This design was run with a modified .lib file in place of the original IHP SG13G2 PDK's. Gate delays, capacitances and power were changed (see the excerpt below), so these are not the results of the original IHP SG13G2. The PDK's .lef, .gds and wire RC files are unchanged.

==> src/rtl/pipeline_hazard_ctrl.sv <==
// pipeline_hazard_ctrl
//
// Hazard and sequencing controller for a 5-stage pipeline (IF, ID, EX, MEM, WB).
// Drives the PC and pipeline-register write enables, the IF/ID flush and the
// ID/EX bubble, and the EX operand forwarding selects. It also runs a
// halt/drain state machine, watches data-memory wait time, and keeps
// saturating stall and flush counters.
//
// Ports
//   clk, reset                         clock, synchronous active-high reset
//   id_rn, id_rm, id_uses_rn/rm        source registers of the ID instruction
//   ex_rn, ex_rm, ex_rd, ex_is_load    EX instruction fields
//   ex_branch_taken                    taken branch resolved in EX
//   mem_rd, wb_rd, mem_wb_en, wb_wb_en destination registers/enables, MEM and WB
//   dmem_busy                          data memory not ready this cycle
//   halt_req                           level request to halt the pipeline
//   pc_we, if_id_we, ex_mem_we, mem_wb_we   write enables (combinational)
//   if_id_flush, id_ex_bubble          NOP insertion (combinational)
//   fwd_a, fwd_b                       00 reg file, 01 WB, 10 MEM
//   halted, mem_timeout                registered status (timeout is sticky)
//   stall_cnt, flush_cnt               saturating performance counters
//
// state    | meaning
// ---------+------------------------------------------------------------
// ST_RUN    | normal execution, hazards resolved by stall/flush/forward
// ST_DRAIN  | fetch stopped, IF/ID flushed, waiting for ID..WB to empty
// ST_HALTED | pipeline empty and frozen until halt_req drops

module pipeline_hazard_ctrl #(
    parameter int REG_BITS     = 4,
    parameter int DRAIN_CYCLES = 4,
    parameter int WAIT_LIMIT   = 16,
    parameter int CNT_W        = 16
) (
    input  logic                clk,
    input  logic                reset,
    input  logic [REG_BITS-1:0] id_rn,
    input  logic [REG_BITS-1:0] id_rm,
    input  logic                id_uses_rn,
    input  logic                id_uses_rm,
    input  logic [REG_BITS-1:0] ex_rn,
    input  logic [REG_BITS-1:0] ex_rm,
    input  logic [REG_BITS-1:0] ex_rd,
    input  logic                ex_is_load,
    input  logic                ex_branch_taken,
    input  logic [REG_BITS-1:0] mem_rd,
    input  logic [REG_BITS-1:0] wb_rd,
    input  logic                mem_wb_en,
    input  logic                wb_wb_en,
    input  logic                dmem_busy,
    input  logic                halt_req,
    output logic                pc_we,
    output logic                if_id_we,
    output logic                ex_mem_we,
    output logic                mem_wb_we,
    output logic                if_id_flush,
    output logic                id_ex_bubble,
    output logic [1:0]          fwd_a,
    output logic [1:0]          fwd_b,
    output logic                halted,
    output logic                mem_timeout,
    output logic [CNT_W-1:0]    stall_cnt,
    output logic [CNT_W-1:0]    flush_cnt
);

    localparam int DW = (DRAIN_CYCLES > 1) ? $clog2(DRAIN_CYCLES) : 1;
    localparam int WW = (WAIT_LIMIT > 1) ? $clog2(WAIT_LIMIT) : 1;

    localparam logic [DW-1:0]       DRAIN_LOAD = DW'(DRAIN_CYCLES - 1);
    localparam logic [WW-1:0]       WAIT_LAST  = WW'(WAIT_LIMIT - 1);
    localparam logic [REG_BITS-1:0] PC_REG     = REG_BITS'(15);
    localparam logic [CNT_W-1:0]    CNT_MAX    = '1;

    typedef enum logic [1:0] {
        ST_RUN    = 2'd0,
        ST_DRAIN  = 2'd1,
        ST_HALTED = 2'd2
    } state_t;

    state_t        state;
    logic [DW-1:0] drain_cnt;
    logic [WW-1:0] wait_cnt;
    logic          load_use;
    logic          active;
    logic          stall_inc;
    logic          flush_inc;

    assign load_use = ex_is_load &&
                      ((id_uses_rn && (id_rn == ex_rd)) ||
                       (id_uses_rm && (id_rm == ex_rd)));

    // HALTED ignores busy, branch and load-use entirely.
    assign active = (state != ST_HALTED);

    // A busy cycle that is also load-use counts once; a branch masks load-use.
    assign stall_inc = active && (dmem_busy || (!ex_branch_taken && load_use));
    assign flush_inc = active && !dmem_busy && ex_branch_taken;

    // R15 reads the PC, never a forwarded result.
    function automatic logic [1:0] fwd_sel(input logic [REG_BITS-1:0] src);
        logic [1:0] sel;
        sel = 2'b00;
        if (src != PC_REG) begin
            if (mem_wb_en && (mem_rd == src))
                sel = 2'b10;
            else if (wb_wb_en && (wb_rd == src))
                sel = 2'b01;
        end
        return sel;
    endfunction

    always_comb begin
        pc_we        = 1'b1;
        if_id_we     = 1'b1;
        ex_mem_we    = 1'b1;
        mem_wb_we    = 1'b1;
        if_id_flush  = 1'b0;
        id_ex_bubble = 1'b0;
        fwd_a        = fwd_sel(ex_rn);
        fwd_b        = fwd_sel(ex_rm);

        if (reset) begin
            pc_we        = 1'b0;
            if_id_we     = 1'b0;
            ex_mem_we    = 1'b0;
            mem_wb_we    = 1'b0;
            if_id_flush  = 1'b1;
            id_ex_bubble = 1'b1;
            fwd_a        = 2'b00;
            fwd_b        = 2'b00;
        end else if (state == ST_HALTED) begin
            // NOPs keep circulating through EX/MEM and MEM/WB.
            pc_we        = 1'b0;
            if_id_we     = 1'b0;
            id_ex_bubble = 1'b1;
        end else if (dmem_busy) begin
            pc_we        = 1'b0;
            if_id_we     = 1'b0;
            ex_mem_we    = 1'b0;
            mem_wb_we    = 1'b0;
        end else if (ex_branch_taken) begin
            if_id_flush  = 1'b1;
            id_ex_bubble = 1'b1;
        end else if (load_use) begin
            pc_we        = 1'b0;
            if_id_we     = 1'b0;
            id_ex_bubble = 1'b1;
            if_id_flush  = (state == ST_DRAIN);
        end else if ((state == ST_DRAIN) || halt_req) begin
            pc_we        = 1'b0;
            if_id_flush  = 1'b1;
        end
    end

    always_ff @(posedge clk) begin
        if (reset) begin
            state       <= ST_RUN;
            drain_cnt   <= '0;
            wait_cnt    <= '0;
            halted      <= 1'b0;
            mem_timeout <= 1'b0;
            stall_cnt   <= '0;
            flush_cnt   <= '0;
        end else begin
            case (state)
                ST_RUN: begin
                    if (!dmem_busy && !ex_branch_taken && !load_use && halt_req) begin
                        state     <= ST_DRAIN;
                        drain_cnt <= DRAIN_LOAD;
                    end
                end
                ST_DRAIN: begin
                    if (!dmem_busy) begin
                        if (ex_branch_taken) begin
                            // Branch refetches into ID, so the drain restarts.
                            drain_cnt <= DRAIN_LOAD;
                        end else if (!load_use) begin
                            if (drain_cnt == '0) begin
                                state  <= ST_HALTED;
                                halted <= 1'b1;
                            end else begin
                                drain_cnt <= drain_cnt - DW'(1);
                            end
                        end
                    end
                end
                ST_HALTED: begin
                    if (!halt_req) begin
                        state  <= ST_RUN;
                        halted <= 1'b0;
                    end
                end
                default: begin
                    state <= ST_RUN;
                end
            endcase

            if (active && dmem_busy) begin
                if (wait_cnt == WAIT_LAST)
                    mem_timeout <= 1'b1;
                else
                    wait_cnt <= wait_cnt + WW'(1);
            end else begin
                wait_cnt <= '0;
            end

            if (stall_inc && (stall_cnt != CNT_MAX))
                stall_cnt <= stall_cnt + CNT_W'(1);
            if (flush_inc && (flush_cnt != CNT_MAX))
                flush_cnt <= flush_cnt + CNT_W'(1);
        end
    end

endmodule

==> config.mk <==
export PLATFORM = ihp-sg13g2
export DESIGN_NAME = pipeline_hazard_ctrl
export DESIGN_NICKNAME = d
export VERILOG_FILES = /design/src/rtl/pipeline_hazard_ctrl.sv
export SDC_FILE = /design/constraint.sdc
export NUM_CORES = 1
export LEC_CHECK = 0
export BUFFER_PORTS_ARGS = -buffer_cell sg13g2_buf_2
export CAP_MARGIN = 10
export CORE_MARGIN = 25
export CORE_UTILIZATION = 30
export CTS_CLUSTER_DIAMETER = 200
export CTS_CLUSTER_SIZE = 7
export DETAILED_ROUTE_END_ITERATION = 12
export GPL_ROUTABILITY_DRIVEN = 0
export HOLD_SLACK_MARGIN = 0.02
export LIB_FILES = /design/modified/sg13g2_stdcell_typ_1p20V_25C.lib
export SLEW_MARGIN = 20
export SYNTH_ARGS = -nofsm -noshare
export SYNTH_HDL_FRONTEND = slang
export SYNTH_SLANG_ARGS = --single-unit
==> constraint.sdc <==
create_clock -name clk -period 2.8 [get_ports clk]
set_clock_uncertainty 0.1 [all_clocks]
set_input_delay 0.28 -clock clk [delete_from_list [all_inputs] [get_ports clk]]
set_output_delay 0.28 -clock clk [all_outputs]
set_load 0.01 [all_outputs]
==> ihp-sg13g2_excerpts/config.mk <==
# From ihp-sg13g2/config.mk (excerpt)
# The design's config.mk overrides what is set with ?=.
export DONT_USE_CELLS += \
sg13g2_lgcp_1 \
sg13g2_sighold \
sg13g2_slgcp_1 \
sg13g2_dfrbp_2
export IO_PLACER_V ?= Metal2
export IO_PLACER_H ?= Metal3
export CORE_MARGIN ?= 17.5
export PLACE_DENSITY ?= 0.65
export MIN_ROUTING_LAYER    ?= Metal2
export MAX_ROUTING_LAYER    ?= Metal5
==> ihp-sg13g2_excerpts/tech.lef <==
# From ihp-sg13g2/lef/sg13g2_tech.lef (excerpt)
LAYER Metal1
  TYPE ROUTING ;
  DIRECTION HORIZONTAL ;
  PITCH 0.42 ;
  WIDTH 0.16 ;
END Metal1
LAYER Metal2
  TYPE ROUTING ;
  DIRECTION VERTICAL ;
  PITCH 0.48 ;
  WIDTH 0.20 ;
END Metal2
LAYER Metal3
  TYPE ROUTING ;
  DIRECTION HORIZONTAL ;
  PITCH 0.42 ;
  WIDTH 0.20 ;
END Metal3
LAYER Metal4
  TYPE ROUTING ;
  DIRECTION VERTICAL ;
  PITCH 0.48 ;
  WIDTH 0.20 ;
END Metal4
LAYER Metal5
  TYPE ROUTING ;
  DIRECTION HORIZONTAL ;
  PITCH 0.42 ;
  WIDTH 0.20 ;
END Metal5
# From ihp-sg13g2/lef/sg13g2_stdcell.lef (excerpt)
SITE CoreSite
  CLASS CORE ;
  SIZE 0.48 BY 3.78 ;
END CoreSite
==> ihp-sg13g2_excerpts/setRC.tcl <==
# From ihp-sg13g2/setRC.tcl (excerpt)
# kohm/um and pF/um, for estimates until the routed wires are extracted.
set_layer_rc -layer Metal2 -resistance 2.53519E-03 -capacitance 1.69121E-04
set_layer_rc -layer Metal3 -resistance 1.54329E-03 -capacitance 1.82832E-04
set_layer_rc -layer Metal4 -resistance 6.31424E-04 -capacitance 1.66454E-04
set_layer_rc -layer Metal5 -resistance 6.84051E-04 -capacitance 8.57431E-05
set_wire_rc -signal -resistance 2.07259E-03 -capacitance 1.73072E-04
set_wire_rc -clock -resistance 2.48603E-03 -capacitance 1.44812E-04
==> ihp-sg13g2_excerpts/modified/cells.lib <==
/* Modified .lib (not the original IHP SG13G2 values) */
/* An excerpt, not the whole library; the values are the modified ones that the flow read. It holds,
   for a selection of cell families, the type with the most total area after synthesis (run 1). Some
   cells of the worst setup path after synthesis (run 1) are included. Some of that path's arcs have
   their delay table, with only the index points near the path's slews and loads. Where several
   tables fit an arc's edges, the slowest sets its delay; tables that set no delay on this path are
   left out. The other tables are samples, cut to their first index points. Everything else is left
   out. */
/* /design/modified/sg13g2_stdcell_typ_1p20V_25C.lib (modified) */
library (sg13g2_stdcell_typ_1p20V_25C) {
  delay_model : table_lookup;
  capacitive_load_unit (1,pf);
  leakage_power_unit : "1pW";
  time_unit : "1ns";
  voltage_unit : "1V";
  nom_voltage : 1.2;
  power_lut_template (POWER_7x7ds1) {
    variable_1 : input_transition_time;
    variable_2 : total_output_net_capacitance;
  }
  lu_table_template (TIMING_DELAY_7x7ds1) {
    variable_1 : input_net_transition;
    variable_2 : total_output_net_capacitance;
  }
  power_lut_template (passive_POWER_7x1ds1) {
    variable_1 : input_transition_time;
  }
  cell (sg13g2_a21oi_1) {
    area : 9.072;
    cell_leakage_power : 239.257;
    pin (Y) {
      direction : "output";
      function : "!((A1*A2)+B1)";
      max_capacitance : 0.3;
      timing () {
        related_pin : "B1";
        timing_sense : negative_unate;
        timing_type : combinational;
        when : "(A1 * !A2)";
        cell_fall (TIMING_DELAY_7x7ds1) {
          index_1 ("0.0966, 0.174, 0.3294, 0.6408");
          index_2 ("0.001, 0.0234, 0.039");
          values ( \
            "0.0405246, 0.110881, 0.145619", \
            "0.051191, 0.142617, 0.183344", \
            "0.0649185, 0.190216, 0.24238", \
            "0.0830739, 0.26, 0.331172" \
          );
        }
      }
    }
    pin (A1) {
      direction : "input";
      capacitance : 0.00328517;
    }
    pin (A2) {
      direction : "input";
      capacitance : 0.00332394;
    }
    pin (B1) {
      direction : "input";
      capacitance : 0.00313734;
    }
  }
  cell (sg13g2_and3_1) {
    area : 12.7008;
    cell_leakage_power : 294.791;
    pin (X) {
      direction : "output";
      function : "(A*B*C)";
      max_capacitance : 0.3;
      timing () {
        related_pin : "A";
        timing_sense : positive_unate;
        timing_type : combinational;
        cell_rise (TIMING_DELAY_7x7ds1) {
          index_1 ("0.0186, 0.0966");
          index_2 ("0.001, 0.0234");
          values ( \
            "0.12676, 0.233366", \
            "0.171597, 0.278923" \
          );
        }
      }
    }
    pin (A) {
      direction : "input";
      capacitance : 0.00329644;
    }
    pin (B) {
      direction : "input";
      capacitance : 0.00326873;
    }
    pin (C) {
      direction : "input";
      capacitance : 0.00327922;
    }
  }
  cell (sg13g2_buf_1) {
    area : 7.2576;
    cell_leakage_power : 228.356;
    pin (X) {
      direction : "output";
      function : "A";
      max_capacitance : 0.3;
      timing () {
        related_pin : "A";
        timing_sense : positive_unate;
        timing_type : combinational;
        cell_rise (TIMING_DELAY_7x7ds1) {
          index_1 ("0.0186, 0.0966, 0.174, 0.3294");
          index_2 ("0.0234, 0.039");
          values ( \
            "0.176432, 0.243103", \
            "0.228319, 0.295099", \
            "0.261292, 0.327945", \
            "0.310137, 0.376665" \
          );
        }
        cell_fall (TIMING_DELAY_7x7ds1) {
          index_1 ("0.0186, 0.0966");
          index_2 ("0.001, 0.0234");
          values ( \
            "0.0806284, 0.165073", \
            "0.130786, 0.217468" \
          );
        }
      }
    }
    pin (A) {
      direction : "input";
      capacitance : 0.00196915;
    }
  }
  cell (sg13g2_dfrbpq_1) {
    area : 48.9888;
    cell_leakage_power : 684.091;
    pin (Q) {
      direction : "output";
      function : "IQ";
      max_capacitance : 0.3;
      timing () {
        related_pin : "CLK";
        timing_sense : non_unate;
        timing_type : rising_edge;
        cell_rise (TIMING_DELAY_7x7ds1) {
          index_1 ("0.0186, 0.0966");
          index_2 ("0.001, 0.0234, 0.039");
          values ( \
            "0.153186, 0.217125, 0.259575", \
            "0.190005, 0.254508, 0.297071" \
          );
        }
      }
    }
    pin (CLK) {
      direction : "input";
      capacitance : 0.00307434;
      internal_power () {
        rise_power (passive_POWER_7x1ds1) {
          index_1 ("0.0186, 0.0966, 0.174");
          values ( \
            "0.00916884, 0.00884821, 0.00887013" \
          );
        }
      }
    }
    pin (D) {
      direction : "input";
      capacitance : 0.00157578;
    }
    pin (RESET_B) {
      direction : "input";
      capacitance : 0.00564619;
    }
    ff (IQ,IQN) {
      clear : "RESET_B'";
      clocked_on : "CLK";
      next_state : "D";
    }
  }
  cell (sg13g2_inv_1) {
    area : 5.4432;
    cell_leakage_power : 127.896;
    pin (Y) {
      direction : "output";
      function : "!(A)";
      max_capacitance : 0.3;
      timing () {
        related_pin : "A";
        timing_sense : negative_unate;
        timing_type : combinational;
        cell_rise (TIMING_DELAY_7x7ds1) {
          index_1 ("0.0186, 0.0966");
          index_2 ("0.001, 0.0234");
          values ( \
            "0.020976, 0.0865948", \
            "0.0406301, 0.129927" \
          );
        }
      }
    }
    pin (A) {
      direction : "input";
      capacitance : 0.00309685;
    }
  }
  cell (sg13g2_mux2_1) {
    area : 18.144;
    cell_leakage_power : 364.582;
    pin (X) {
      direction : "output";
      function : "(!S*A0)+(S*A1)";
      max_capacitance : 0.3;
      timing () {
        related_pin : "A0";
        timing_sense : positive_unate;
        timing_type : combinational;
        cell_rise (TIMING_DELAY_7x7ds1) {
          index_1 ("0.0186, 0.0966");
          index_2 ("0.001, 0.0234");
          values ( \
            "0.0940926, 0.1782", \
            "0.136389, 0.220893" \
          );
        }
      }
      internal_power () {
        related_pin : "S";
        rise_power (POWER_7x7ds1) {
          index_1 ("0.0186, 0.0966, 0.174");
          index_2 ("0.001, 0.0234, 0.039");
          values ( \
            "0.00635374, 0.00662016, 0.00663941", \
            "0.0062898, 0.00654271, 0.00658359", \
            "0.00626796, 0.00647131, 0.00651443" \
          );
        }
      }
    }
    pin (A0) {
      direction : "input";
      capacitance : 0.00272494;
    }
    pin (A1) {
      direction : "input";
      capacitance : 0.00282692;
    }
    pin (S) {
      direction : "input";
      capacitance : 0.0049493;
    }
  }
  cell (sg13g2_nand2_1) {
    area : 7.2576;
    cell_leakage_power : 164.116;
    pin (Y) {
      direction : "output";
      function : "!(A*B)";
      max_capacitance : 0.3;
      timing () {
        related_pin : "A";
        timing_sense : negative_unate;
        timing_type : combinational;
        cell_rise (TIMING_DELAY_7x7ds1) {
          index_1 ("0.0186, 0.0966, 0.174");
          index_2 ("0.001, 0.0234");
          values ( \
            "0.0302149, 0.115524", \
            "0.0581284, 0.172252", \
            "0.0720585, 0.2172" \
          );
        }
      }
    }
    pin (A) {
      direction : "input";
      capacitance : 0.00360741;
    }
    pin (B) {
      direction : "input";
      capacitance : 0.00372265;
    }
  }
  cell (sg13g2_nor2_1) {
    area : 7.2576;
    cell_leakage_power : 105.313;
    pin (Y) {
      direction : "output";
      function : "!(A+B)";
      max_capacitance : 0.3;
      timing () {
        related_pin : "A";
        timing_sense : negative_unate;
        timing_type : combinational;
        cell_rise (TIMING_DELAY_7x7ds1) {
          index_1 ("0.0186, 0.0966");
          index_2 ("0.001, 0.0234");
          values ( \
            "0.0666972, 0.274938", \
            "0.104321, 0.324424" \
          );
        }
      }
    }
    pin (A) {
      direction : "input";
      capacitance : 0.0040441;
    }
    pin (B) {
      direction : "input";
      capacitance : 0.00388235;
    }
  }
  cell (sg13g2_o21ai_1) {
    area : 9.072;
    cell_leakage_power : 249.481;
    pin (Y) {
      direction : "output";
      function : "!((A1+A2)*B1)";
      max_capacitance : 0.3;
      timing () {
        related_pin : "A1";
        timing_sense : negative_unate;
        timing_type : combinational;
        cell_rise (TIMING_DELAY_7x7ds1) {
          index_1 ("0.0186, 0.0966, 0.174");
          index_2 ("0.001, 0.0234, 0.039");
          values ( \
            "0.10561, 0.353331, 0.522955", \
            "0.15065, 0.404531, 0.574602", \
            "0.179937, 0.448349, 0.619042" \
          );
        }
      }
    }
    pin (A1) {
      direction : "input";
      capacitance : 0.0032704;
    }
    pin (A2) {
      direction : "input";
      capacitance : 0.00324038;
    }
    pin (B1) {
      direction : "input";
      capacitance : 0.00311334;
    }
  }
  cell (sg13g2_or2_1) {
    area : 9.072;
    cell_leakage_power : 180.385;
    pin (X) {
      direction : "output";
      function : "(A+B)";
      max_capacitance : 0.3;
      timing () {
        related_pin : "A";
        timing_sense : positive_unate;
        timing_type : combinational;
        cell_rise (TIMING_DELAY_7x7ds1) {
          index_1 ("0.0186, 0.0966, 0.174");
          index_2 ("0.001, 0.0234");
          values ( \
            "0.0501664, 0.108883", \
            "0.0832421, 0.142425", \
            "0.104572, 0.164529" \
          );
        }
      }
    }
    pin (A) {
      direction : "input";
      capacitance : 0.00261688;
    }
    pin (B) {
      direction : "input";
      capacitance : 0.00243495;
    }
  }
  cell (sg13g2_tiehi) {
    area : 7.2576;
    cell_leakage_power : 63.292;
    pin (L_HI) {
      direction : "output";
      function : "1";
    }
  }
  cell (sg13g2_xnor2_1) {
    area : 14.5152;
    cell_leakage_power : 280.464;
    pin (Y) {
      direction : "output";
      function : "!(A^B)";
      max_capacitance : 0.3;
      timing () {
        related_pin : "A";
        timing_sense : non_unate;
        timing_type : combinational;
        cell_rise (TIMING_DELAY_7x7ds1) {
          index_1 ("0.0186, 0.0966, 0.174");
          index_2 ("0.001, 0.0234, 0.039");
          values ( \
            "0.0533082, 0.182687, 0.27082", \
            "0.080299, 0.214211, 0.302701", \
            "0.0970663, 0.24144, 0.330694" \
          );
        }
      }
      internal_power () {
        related_pin : "B";
        rise_power (POWER_7x7ds1) {
          index_1 ("0.0186, 0.0966, 0.174");
          index_2 ("0.001, 0.0234, 0.039");
          values ( \
            "0.00612509, 0.00609963, 0.00596067", \
            "0.00586545, 0.00598684, 0.00595734", \
            "0.00586975, 0.00599758, 0.00595523" \
          );
        }
      }
    }
    pin (A) {
      direction : "input";
      capacitance : 0.00652128;
    }
    pin (B) {
      direction : "input";
      capacitance : 0.00590244;
    }
  }
}
Results with the modified .lib:
# After elaboration in Yosys (flattened, before gate mapping)
# Index checks and enable logic that the tools add are counted.
# classes
n_addsub	4
mul	0
div	0
magnitude_cmp	0
n_eq_ne	22
shift	0
muxes	52
bitwise_logic	1
n_reduce_logical	32
# op_table
cell	count
2-bit two-way mux	17
16-bit by 1-bit adder with 16-bit output (second input constant)	2
1-bit two-way mux	32
16-bit != test (second input constant)	2
4-bit == test	6
1-bit logical AND	17
2-bit != test (second input constant)	6
6-bit AND reduction	2
4-bit != test (second input constant)	2
3-bit != test (second input constant)	2
2-bit case mux with 3 select lines	1
5-bit AND reduction	1
4-bit by 1-bit adder with 4-bit output (second input constant)	1
4-bit == test (second input constant)	1
2-bit logical NOT	2
2-bit case mux with 2 select lines	1
2-bit nonzero test	2
1-bit logical NOT	3
1-bit logical OR	3
2-bit by 1-bit == test with 1-bit output (second input constant)	1
2-bit == test (second input constant)	1
2-bit by 1-bit != test with 1-bit output (second input constant)	1
1-bit case mux with 2 select lines	1
2-bit AND reduction	1
3 further kinds	3
# word_totals
regBits	42
latch_bits	0
mem_bits_rw	0
rom_bits	0
elab_cells	118
memories	0

# Logic depth before layout (Yosys ltp)
# Gate-level depths: netlist (run 1).
# depth
depth_word	9
depth_mapped	7

# Least setup slack after synthesis (run 1)
# No wires, ideal clock.
# synth_timing
path_type	input to output
from	input port reset
to	output port mem_wb_we
arrival_ns	1.382
t_required_ns	2.420
setup_slack_ns	1.038
path_stages	5
path_buffers	4
cell_sequence	buf_1 > buf_1 > buf_1 > a21oi_1 > buf_1
# synth_between
elab_chain_len	1
# synth_rtl
element	line	source
from (decl)	36	input logic reset,
1-bit two-way mux	n/a	
to (decl)	55	output logic mem_wb_we,
# Every way passes these cells.

# Worst setup path after layout (run 1)
# layout_timing
from	register flush_cnt[1]
to	register flush_cnt[14]
# layout_between
elab_chain_len	2
# layout_rtl
element	line	source
from (decl)	63	output logic [CNT_W-1:0] flush_cnt
from (signal assigned)	210	flush_cnt <= flush_cnt + CNT_W'(1);
branches (longest 2 deep; another with 16-bit by 1-bit adder with 16-bit output)	n/a	
# Several ways; the timed one is not identified.
# A chain may end at the register's enable or synchronous reset.

# Cells and area after synthesis (run 1), for the excerpt's cell types
# synth_cell_usage
cell	count	area_um2
dfrbpq_1	42	2057.5
mux2_1	18	326.6
xnor2_1	18	261.3
nor2_1	33	239.5
a21oi_1	26	235.9
nand2_1	19	137.9
o21ai_1	14	127.0
and3_1	6	76.2
buf_1	9	65.3
inv_1	12	65.3
or2_1	3	27.2
tiehi	1	7.3
types not in the excerpt (22)	131	1474.9
all cells	332	5101.9

# Worst setup path after synthesis (run 1), arc by arc
# No wires, ideal clock.
# synth_launch
path_type	input to output
port_arrival_ns	0.2800
# synth_path_arcs
cell	pins	edges	in_slew_ns	output_load_pF	cell_delay_ns
buf_1	A -> X	rise -> rise	0.0000	0.0297	0.1910
buf_1	A -> X	rise -> rise	0.1973	0.0372	0.3276
buf_1	A -> X	rise -> rise	0.2450	0.0321	0.3209
a21oi_1	B1 -> Y	rise -> fall	0.2144	0.0119	0.1037
buf_1	A -> X	fall -> fall	0.0865	0.0100	0.1590
# synth_capture
arrival_ns	1.3822
t_required_ns	2.4200
setup_slack_ns	1.0378

Results with the modified .lib:
==> flow_summary.ini, run 1 <==
[routing]
wl_metal3_mm = 4.71
drt_pass1_iterations = 4
drc = 0
drtIter0Drc = 147
wl_per_cell_um = 24.1
wl_mm = 11.2
route.metal4.wl_um = 105
vias = 2591
wl_metal2_mm = 6.43
ant_nets = 0
post_drt_via_cell_ratio = 5.55

[clocking]
cts.sinks = 42
clk_latency_ns = 0.38
cts_tree = done
cts_setup_buffers = 0
clk_pin_slew_worst_paths_ns = 0.08
post_cts_resized = 0
clock_path_buffers = 2
h-tree-depth = 3
ctsHoldBuffers = 0
cts-root-buf = buf_4
cts_buffers = 9

[worst_setup_path]
cp-end-kind = flop
worstPathMaxFanout = 7
crit_slowest_cell = nor4_1
r2r-start = flush_cnt[1]$_SDFFE_PP0P_
crit_path_start_kind = flop
reg2reg_slack_ns = 0.63
startpoint = flush_cnt[1]$_SDFFE_PP0P_
crit_family = simple AND/OR/NAND/NOR gates
r2r_cells = 5
crit_required_ns = 2.93
path_buf_inv = 0
crit_cells = 5
crit_chain = and3_2 > nand3_1 > nor4_1 > nor2_1 > nor3_1
crit_type = flop to flop
cp.arrival_ns = 2.30
cpPeakStageDelay_ns = 0.62
crit-reg2reg-capture = flush_cnt[14]$_SDFFE_PP0P_

[finish]
final_common_cell = buf_2
n_antenna_cell = 0
drive_gt1_share_pct = 21.6
fin_area_um2 = 6270
syn2layout_area_growth_pct = 22.8
layout_common_cells = 81 x buf_2, 42 x dfrbpq_1, 42 x tiehi
nets = 501

[timing]
relSlewSlack_pct = 75.3
setup_tns_ns = 0
fmax_mhz = 460
setup_viol = 0
drv_slew = 0
rsz0062_at_grt = no
worst_pin_slew_ns = 0.619
fin_crit_ns = 2.17
hold_viol = 0
fanout_violations = 0
fin_crit_sh_pct = 77.6

[floorplan]
initial_core_util_pct = 30.6
die_area_um2 = 32500
coreArea_um2 = 16700
ios = 82
nWellTaps = 0
rows = 34
fp.dieW_um = 180
die_y_um = 180

[logic_synthesis]
netlist_area_um2 = 5100
ys_types = 34
synth_top_flop_cell = dfrbpq_1
synth_seq_cells = 42
synth.yosys.warnings = 1
syn_area_per_cell_um2 = 15.4
netlist_instances = 332
synth-seq-area-share_pct = 40.3

[power]
vdd_drop_max_mv = 2.09
power.leakage_nw = 772
p_per_area_nw_per_um2 = 182

[placement]
hpwl_mm = 9.24
dpl_cell_area_um2 = 6050
port_buffers = 81

[global_route]
grt_overflow_total = 0
antenna_found_initial = 0
gr-usage-all-layers_pct = 4.70
grt_max_degree = 9
grt_pass1_vias = 2693
grt_pass1_wl_mm = 17.6

[flow_run]
drv_cap = 0

[min_path]
min_from = halt_req
hp-class = input pin to flop
whs_endpoint = state[1]$_SDFFE_PP0P_
hold_depth = 3

[run_status]
status = completed
-- final cells by class --
type | count | area, um^2
fill | 1103 | 10400
multi-input combinational | 257 | 2760
sequential | 42 | 2060
timing repair buffer | 99 | 865
tie | 42 | 305
clock buffer | 15 | 218
inverter | 12 | 65.3
-- registers in the layout, indices dropped and copies added (netlist names) --
signal / count
state: 2
stall_cnt: 16
mem_timeout: 1
wait_cnt: 4
halted: 1
flush_cnt: 16
drain_cnt: 2
-- where the power goes --
part	total, mW	switching [mW]	internal, mW
Sequential	0.682	0.00726	0.675
Clock	0.344	0.151	0.192
Combinational	0.113	0.0704	0.0429
Total	1.14	0.229	0.910
-- cell usage after synthesis, drive strengths merged (12+ instances only) --
cell | count | area (um^2)
nor2 | 33 | 240
nor2b | 21 | 191
o21ai | 14 | 127
dfrbpq | 42 | 2060
nor3 | 13 | 132
mux2 | 18 | 327
nand3 | 15 | 136
a21oi | 26 | 236
nand2 | 19 | 138
buf | 20 | 216
xnor2 | 18 | 261
inv | 12 | 65.3
-- per-layer routing --
layer   GRT usage, %  part of all wire (%)  vias up
Metal5             0                     0        -
Metal4             0                  0.93        0
Metal2          12.5                    57     1150
Metal1             -                     -     1423
Metal3          6.94                    42       18
-- worst max-delay path by stage --
stage	end	slack (ns)
final	flush_cnt[14]$_SDFFE_PP0P_	0.63
after global placement	stall_cnt[13]$_SDFFE_PP0P_	0.54
after detailed placement	stall_cnt[11]$_SDFFE_PP0P_	0.51
after floorplan	mem_wb_we	1.04
after CTS	flush_cnt[14]$_SDFFE_PP0P_	0.66
after global routing	flush_cnt[14]$_SDFFE_PP0P_	0.42
-- tightest hold or removal path: stages --
cell     delay [ns]
buf_2          0.13
nand2_1        0.06
a21oi_1        0.06
-- per-stage QoR --
step | hold slack (ns) | setup slack (ns) | utilization, % | instances | total power [mW]
final | 0.0830 | 0.627 | 37.6 | 467 | 1.14
after global routing | 0.0480 | 0.419 | 37.6 | 467 | 1.19
after CTS | 0.0596 | 0.658 | 37.6 | 467 | 1.16
after detailed placement | 0.208 | 0.508 | 36.3 | 452 | 0.810
after global placement | 0.201 | 0.545 | 36.3 | 452 | 0.806
after floorplan | 0.181 | 1.04 | - | 373 | 0.764
-- cell families after synthesis --
| logic type | count (synthesis) | share of synthesized area (%) |
|---|---|---|
| muxes | 18 | 6.40 |
| other | 1 | 0.142 |
| AOI/OAI and AO/OA | 58 | 11.7 |
| xor gates and xnor gates | 28 | 7.97 |
| buffers and inverters | 32 | 5.51 |
| DFF | 42 | 40.3 |
| and+or+nand+nor | 153 | 28.0 |
Note: power is estimated with default switching activity, not from simulation.
==> inputs of run 2 (changes only) <==
==> constraint.sdc (replaced) <==
create_clock -name clk -period 1.84 [get_ports clk]
set_clock_uncertainty 0.1 [all_clocks]
set_input_delay 0.184 -clock clk [delete_from_list [all_inputs] [get_ports clk]]
set_output_delay 0.184 -clock clk [all_outputs]
set_load 0.01 [all_outputs]
Results with the modified .lib:
==> run 2 against run 1 <==
Maximum frequency up 22%. Register-to-register slack lost 0.57 ns. Sequential power increased by 51%. Worst setup slack got worse by 0.57 ns. Largest power group unchanged. Largest cell class unchanged. Critical endpoint is now flush_cnt[9]$_SDFFE_PP0P_. Final cell count up 8.6%. Core utilization rose by 2.6 points.
==> flow_summary.ini, run 2 (synthesis results as in run 1) <==
[run_status]
status = completed

[floorplan]
die_y_um = 180
rows = 34
nWellTaps = 0
fp.dieW_um = 180
ios = 82
coreArea_um2 = 16700
die_area_um2 = 32500
initial_core_util_pct = 30.6

[clocking]
cts_tree = done
cts_buffers = 9
clock_path_buffers = 2
cts-root-buf = buf_4
h-tree-depth = 3
clk_pin_slew_worst_paths_ns = 0.08
cts.sinks = 42
clk_latency_ns = 0.37

[finish]
utilization_pct = 40.2
fin_area_um2 = 6700
layout_common_cells = 89 x buf_2, 45 x buf_1, 42 x tiehi
nFillCells = 1097
drive_gt1_share_pct = 24.1
n_antenna_cell = 0
nets = 541
reg_top3 = flush_cnt: 16 flops, stall_cnt: 16 flops, wait_cnt: 4 flops
final_common_cell = buf_2
syn2layout_area_growth_pct = 31.3

[placement]
port_buffers = 81
pre_cts_slack_ns = -0.0615
hpwl_mm = 9.70
dpl_cell_area_um2 = 6290

[worst_setup_path]
crit_slowest_cell = nor4_1
cp-end-kind = flop
crit_required_ns = 1.98
crit-reg2reg-capture = flush_cnt[9]$_SDFFE_PP0P_
r2r-start = flush_cnt[5]$_SDFFE_PP0P_
r2r_cells = 6
crit_chain = and3_1 > nand3_1 > buf_1 > nor4_1 > xnor2_1 > nor2_1
worstPathMaxFanout = 4
crit_path_start_kind = flop
cp.arrival_ns = 1.93
crit_type = flop to flop
reg2reg_slack_ns = 0.05
cpPeakStageDelay_ns = 0.36

[routing]
drc = 0
wl_mm = 11.8
post_drt_via_cell_ratio = 5.37
vias = 2721
drtIter0Drc = 165
drt_pass1_iterations = 4
ant_nets = 0
wl_per_cell_um = 23.3

[timing]
worst_pin_slew_ns = 0.419
fin_crit_sh_pct = 97.1
relSlewSlack_pct = 83.3
whs_ns = 0.0930
rsz0062_at_grt = yes
fmax_mhz = 560
fanout_violations = 0
fin_ws_ns = 0.0528
setup_tns_ns = 0
fin_crit_ns = 1.79
setup_viol = 0
drv_slew = 0
hold_viol = 0

[min_path]
min_from = ex_branch_taken
whs_endpoint = drain_cnt[0]$_SDFFE_PP0P_
hold_depth = 3
hp-class = input pin to flop

[power]
vdd_drop_max_mv = 7.13
power.leakage_nw = 752
p_per_area_nw_per_um2 = 261

[global_route]
antenna_found_initial = 0
grt_max_degree = 9
grt_pass1_vias = 2775
grt_pass1_wl_mm = 18.1
grt_overflow_total = 0
gr-usage-all-layers_pct = 4.76

[flow_run]
drv_cap = 0
[run 2: cell types whose count changed in the layout (fill, tap and decap cells not counted), sizes merged]
cell         previous run  this run
dlygate4sd3             0         2
buf                   114       152
[run 2: stage by stage]
step	power, mW	std cells
2_1_floorplan	1.16	373
3_3_place_gp	1.23	484
3_5_place_dp	1.24	484
4_1_cts	1.77	501
5_1_grt	1.83	507
6_report	1.75	507
[run 2: what timing repair did]
item / in CTS / in global routing
endpoints found under the setup margin: 1 / 26
setup buffers: 0 / 6
endpoints found under the hold margin: 3 / 0
hold buffers: 2 / 0
pin swaps: 0 / 3
gates resized for setup: 1 / 19
[run 2: per-layer routing]
| layer | global-route usage (%) | routed length, um | vias to the layer above |
|---|---|---|---|
| Metal1 | - | - | 1519 |
| Metal2 | 12.5 | 6910 | 1160 |
| Metal3 | 7.16 | 4750 | 42 |
| Metal4 | 0 | 147 | 0 |
| Metal5 | 0 | 0 | - |
[run 2: cell type report]
| type | count | area, um^2 | share of cell area [%] |
|---|---|---|---|
| multi-input cells | 257 | 2820 | 42.1 |
| flip-flops and latches | 42 | 2060 | 30.8 |
| repair buffers | 139 | 1230 | 18.3 |
| tie cells | 42 | 305 | 4.55 |
| clock buffers | 15 | 218 | 3.25 |
| inverters | 12 | 65.3 | 0.975 |
[run 2: how the worst max path moves through the flow]
stage                                             to  slack [ns]                 startpoint
after floorplan           stall_cnt[13]$_SDFFE_PP0P_        0.11  stall_cnt[1]$_SDFFE_PP0P_
after global placement     stall_cnt[5]$_SDFFE_PP0P_     0.00005                   ex_rd[3]
after detailed placement   stall_cnt[5]$_SDFFE_PP0P_       -0.06                   ex_rd[1]
after CTS                                   if_id_we       0.008                   ex_rd[1]
after global routing       flush_cnt[9]$_SDFFE_PP0P_       -0.09  flush_cnt[5]$_SDFFE_PP0P_
final                      flush_cnt[9]$_SDFFE_PP0P_        0.05  flush_cnt[5]$_SDFFE_PP0P_
[run 2: power by group]
group          internal (mW)  switching (mW)  total, mW
combinational         0.0774           0.117      0.194
sequential              1.03         0.00748       1.03
clock                  0.292           0.229      0.521
[run 2: worst max-delay path, delay by kind of cell (launching register included)]
| kind | cells | cell delay (ns) |
|---|---|---|
| flip-flops | 1 | 0.23 |
| buffers and inverters | 1 | 0.27 |
| AND/OR/NAND/NOR | 4 | 0.91 |
| XOR/XNOR | 1 | 0.16 |
==> inputs of run 3 (changes only) <==
==> constraint.sdc (replaced) <==
create_clock -name clk -period 1.84 [get_ports clk]
set_clock_uncertainty 0.1 [all_clocks]
set_input_delay 0 -clock clk [delete_from_list [all_inputs] [get_ports clk]]
set_output_delay 0 -clock clk [all_outputs]
set_load 0.01 [all_outputs]
Results with the modified .lib:
==> run 3 against run 2 <==
Non-clock buffer count unchanged. Largest power group unchanged. Combinational power down 4%. Power down 0.27%. Via count up 0.92%. Die area unchanged.
==> flow_summary.ini, run 3 (synthesis results as in run 1) <==
[timing]
worst_pin_slew_ns = 0.416
hold_viol = 0
setup_viol = 0
fin_crit_ns = 1.79
fmax_mhz = 560
fanout_violations = 0
whs_ns = 0.112
relSlewSlack_pct = 83.4
rsz0062_at_grt = yes
fin_crit_sh_pct = 97.1
drv_slew = 0

[floorplan]
nWellTaps = 0
coreArea_um2 = 16700
initial_core_util_pct = 30.6
ios = 82
rows = 34
die_area_um2 = 32500
fp.dieW_um = 180
die_y_um = 180

[min_path]
hold_depth = 5
hp-class = input pin to flop

[global_route]
grt_pass1_vias = 2761
grt_max_degree = 9
antenna_found_initial = 0
grt_overflow_total = 0
grt_pass1_wl_mm = 18.3
gr-usage-all-layers_pct = 4.81

[clocking]
cts-root-buf = buf_4
cts_buffers = 9
cts.sinks = 42
clk_latency_ns = 0.38
h-tree-depth = 3
clk_pin_slew_worst_paths_ns = 0.07
clock_path_buffers = 2
cts_tree = done

[finish]
multi_input_area_um2 = 2830
layout_common_cells = 92 x buf_2, 42 x tiehi, 42 x buf_1
register_area_um2 = 2060
final_cells = 507
nets = 541
drive_gt1_share_pct = 24.1
syn2layout_area_growth_pct = 31.4
nFillCells = 1089
final_common_cell = buf_2
reg_top3 = flush_cnt: 16 flops, stall_cnt: 16 flops, wait_cnt: 4 flops
n_antenna_cell = 0

[run_status]
status = completed

[routing]
drc = 0
route.metal4.wl_um = 130
wl_per_cell_um = 23.3
wl_metal2_mm = 7.01
wl_mm = 11.8
post_drt_via_cell_ratio = 5.42
ant_nets = 0
drtIter0Drc = 135
drt_pass1_iterations = 4
vias = 2746
wl_metal3_mm = 4.67

[flow_run]
drv_cap = 0

[worst_setup_path]
crit_type = flop to flop
crit_required_ns = 2.01
worstPathMaxFanout = 6
cp.arrival_ns = 1.95
crit_path_start_kind = flop
cp-end-kind = flop
r2r_cells = 6

[power]
power.leakage_nw = 756
vdd_drop_max_mv = 2.68
p_per_area_nw_per_um2 = 260

[placement]
hpwl_mm = 9.60
placedCellCount = 475
port_buffers = 81
## run 3: cell count changes in the layout (fill, tap and decap cells not counted), moves of 2 or more
| cell | previous run | this run |
|---|---|---|
| nor3_2 | 4 | 2 |
| buf_2 | 89 | 92 |
| nor3_1 | 9 | 11 |
| nor2b_2 | 2 | 0 |
| nor4_2 | 4 | 7 |
| buf_1 | 45 | 42 |
| nor4_1 | 4 | 1 |
| nor2b_1 | 19 | 21 |
## run 3: worst paths after layout
path	startpoint	to	slack [ns]
hold / removal	ex_branch_taken	state[0]$_SDFFE_PP0P_	0.11
setup reg to reg	state[1]$_SDFFE_PP0P_	stall_cnt[5]$_SDFFE_PP0P_	0.05
hold reg to reg	wait_cnt[3]$_SDFFE_PP0N_	wait_cnt[3]$_SDFFE_PP0N_	0.22
setup / recovery	state[1]$_SDFFE_PP0P_	stall_cnt[5]$_SDFFE_PP0P_	0.05
## run 3: report_power, final
group / total (mW) / internal (mW) / switching (mW)
registers: 1.04 / 1.03 / 0.0108
logic: 0.187 / 0.0753 / 0.112
clock network: 0.520 / 0.292 / 0.228
## run 3: cell type report
class	count	share of cell area, %
clock buffers	15	3.25
repair buffers	139	18.3
flip-flops and latches	42	30.7
tie cells	42	4.55
multi-input cells	257	42.2
inverters	12	0.974
## run 3: stage by stage
step	utilization, %	TNS (ns)	cell area [um^2]	worst slack, ns	power [mW]
2_1_floorplan	-	0	5400	0.113	1.16
3_3_place_gp	37.4	0	6220	0.000472	1.23
3_5_place_dp	37.4	-0.0247	6220	-0.0247	1.24
4_1_cts	39.0	0	6490	0.00445	1.76
5_1_grt	40.3	-0.353	6710	-0.0567	1.83
6_report	40.3	0	6710	0.0529	1.75
## run 3: what timing repair did
item | 4_1_cts | 5_1_grt
hold endpoints to repair | 5 | 0
setup endpoints to repair | 0 | 28
gates resized for setup | 0 | 18
setup buffers | 0 | 14
hold buffers | 3 | 0
## run 3: layer usage
layer	share of wire, %	track usage, %	vias to the layer above
Metal1	-	-	1501
Metal2	59	13.0	1211
Metal3	40	6.95	34
Metal4	1.1	0	0
Metal5	0	0	-
## run 3: critical path: stages (launching register included)
cell	delay, ns
dfrbpq_1	0.24
nor2b_1	0.19
nor4_2	0.25
a22oi_1	0.25
buf_8	0.22
a221oi_1	0.20
mux2_1	0.24
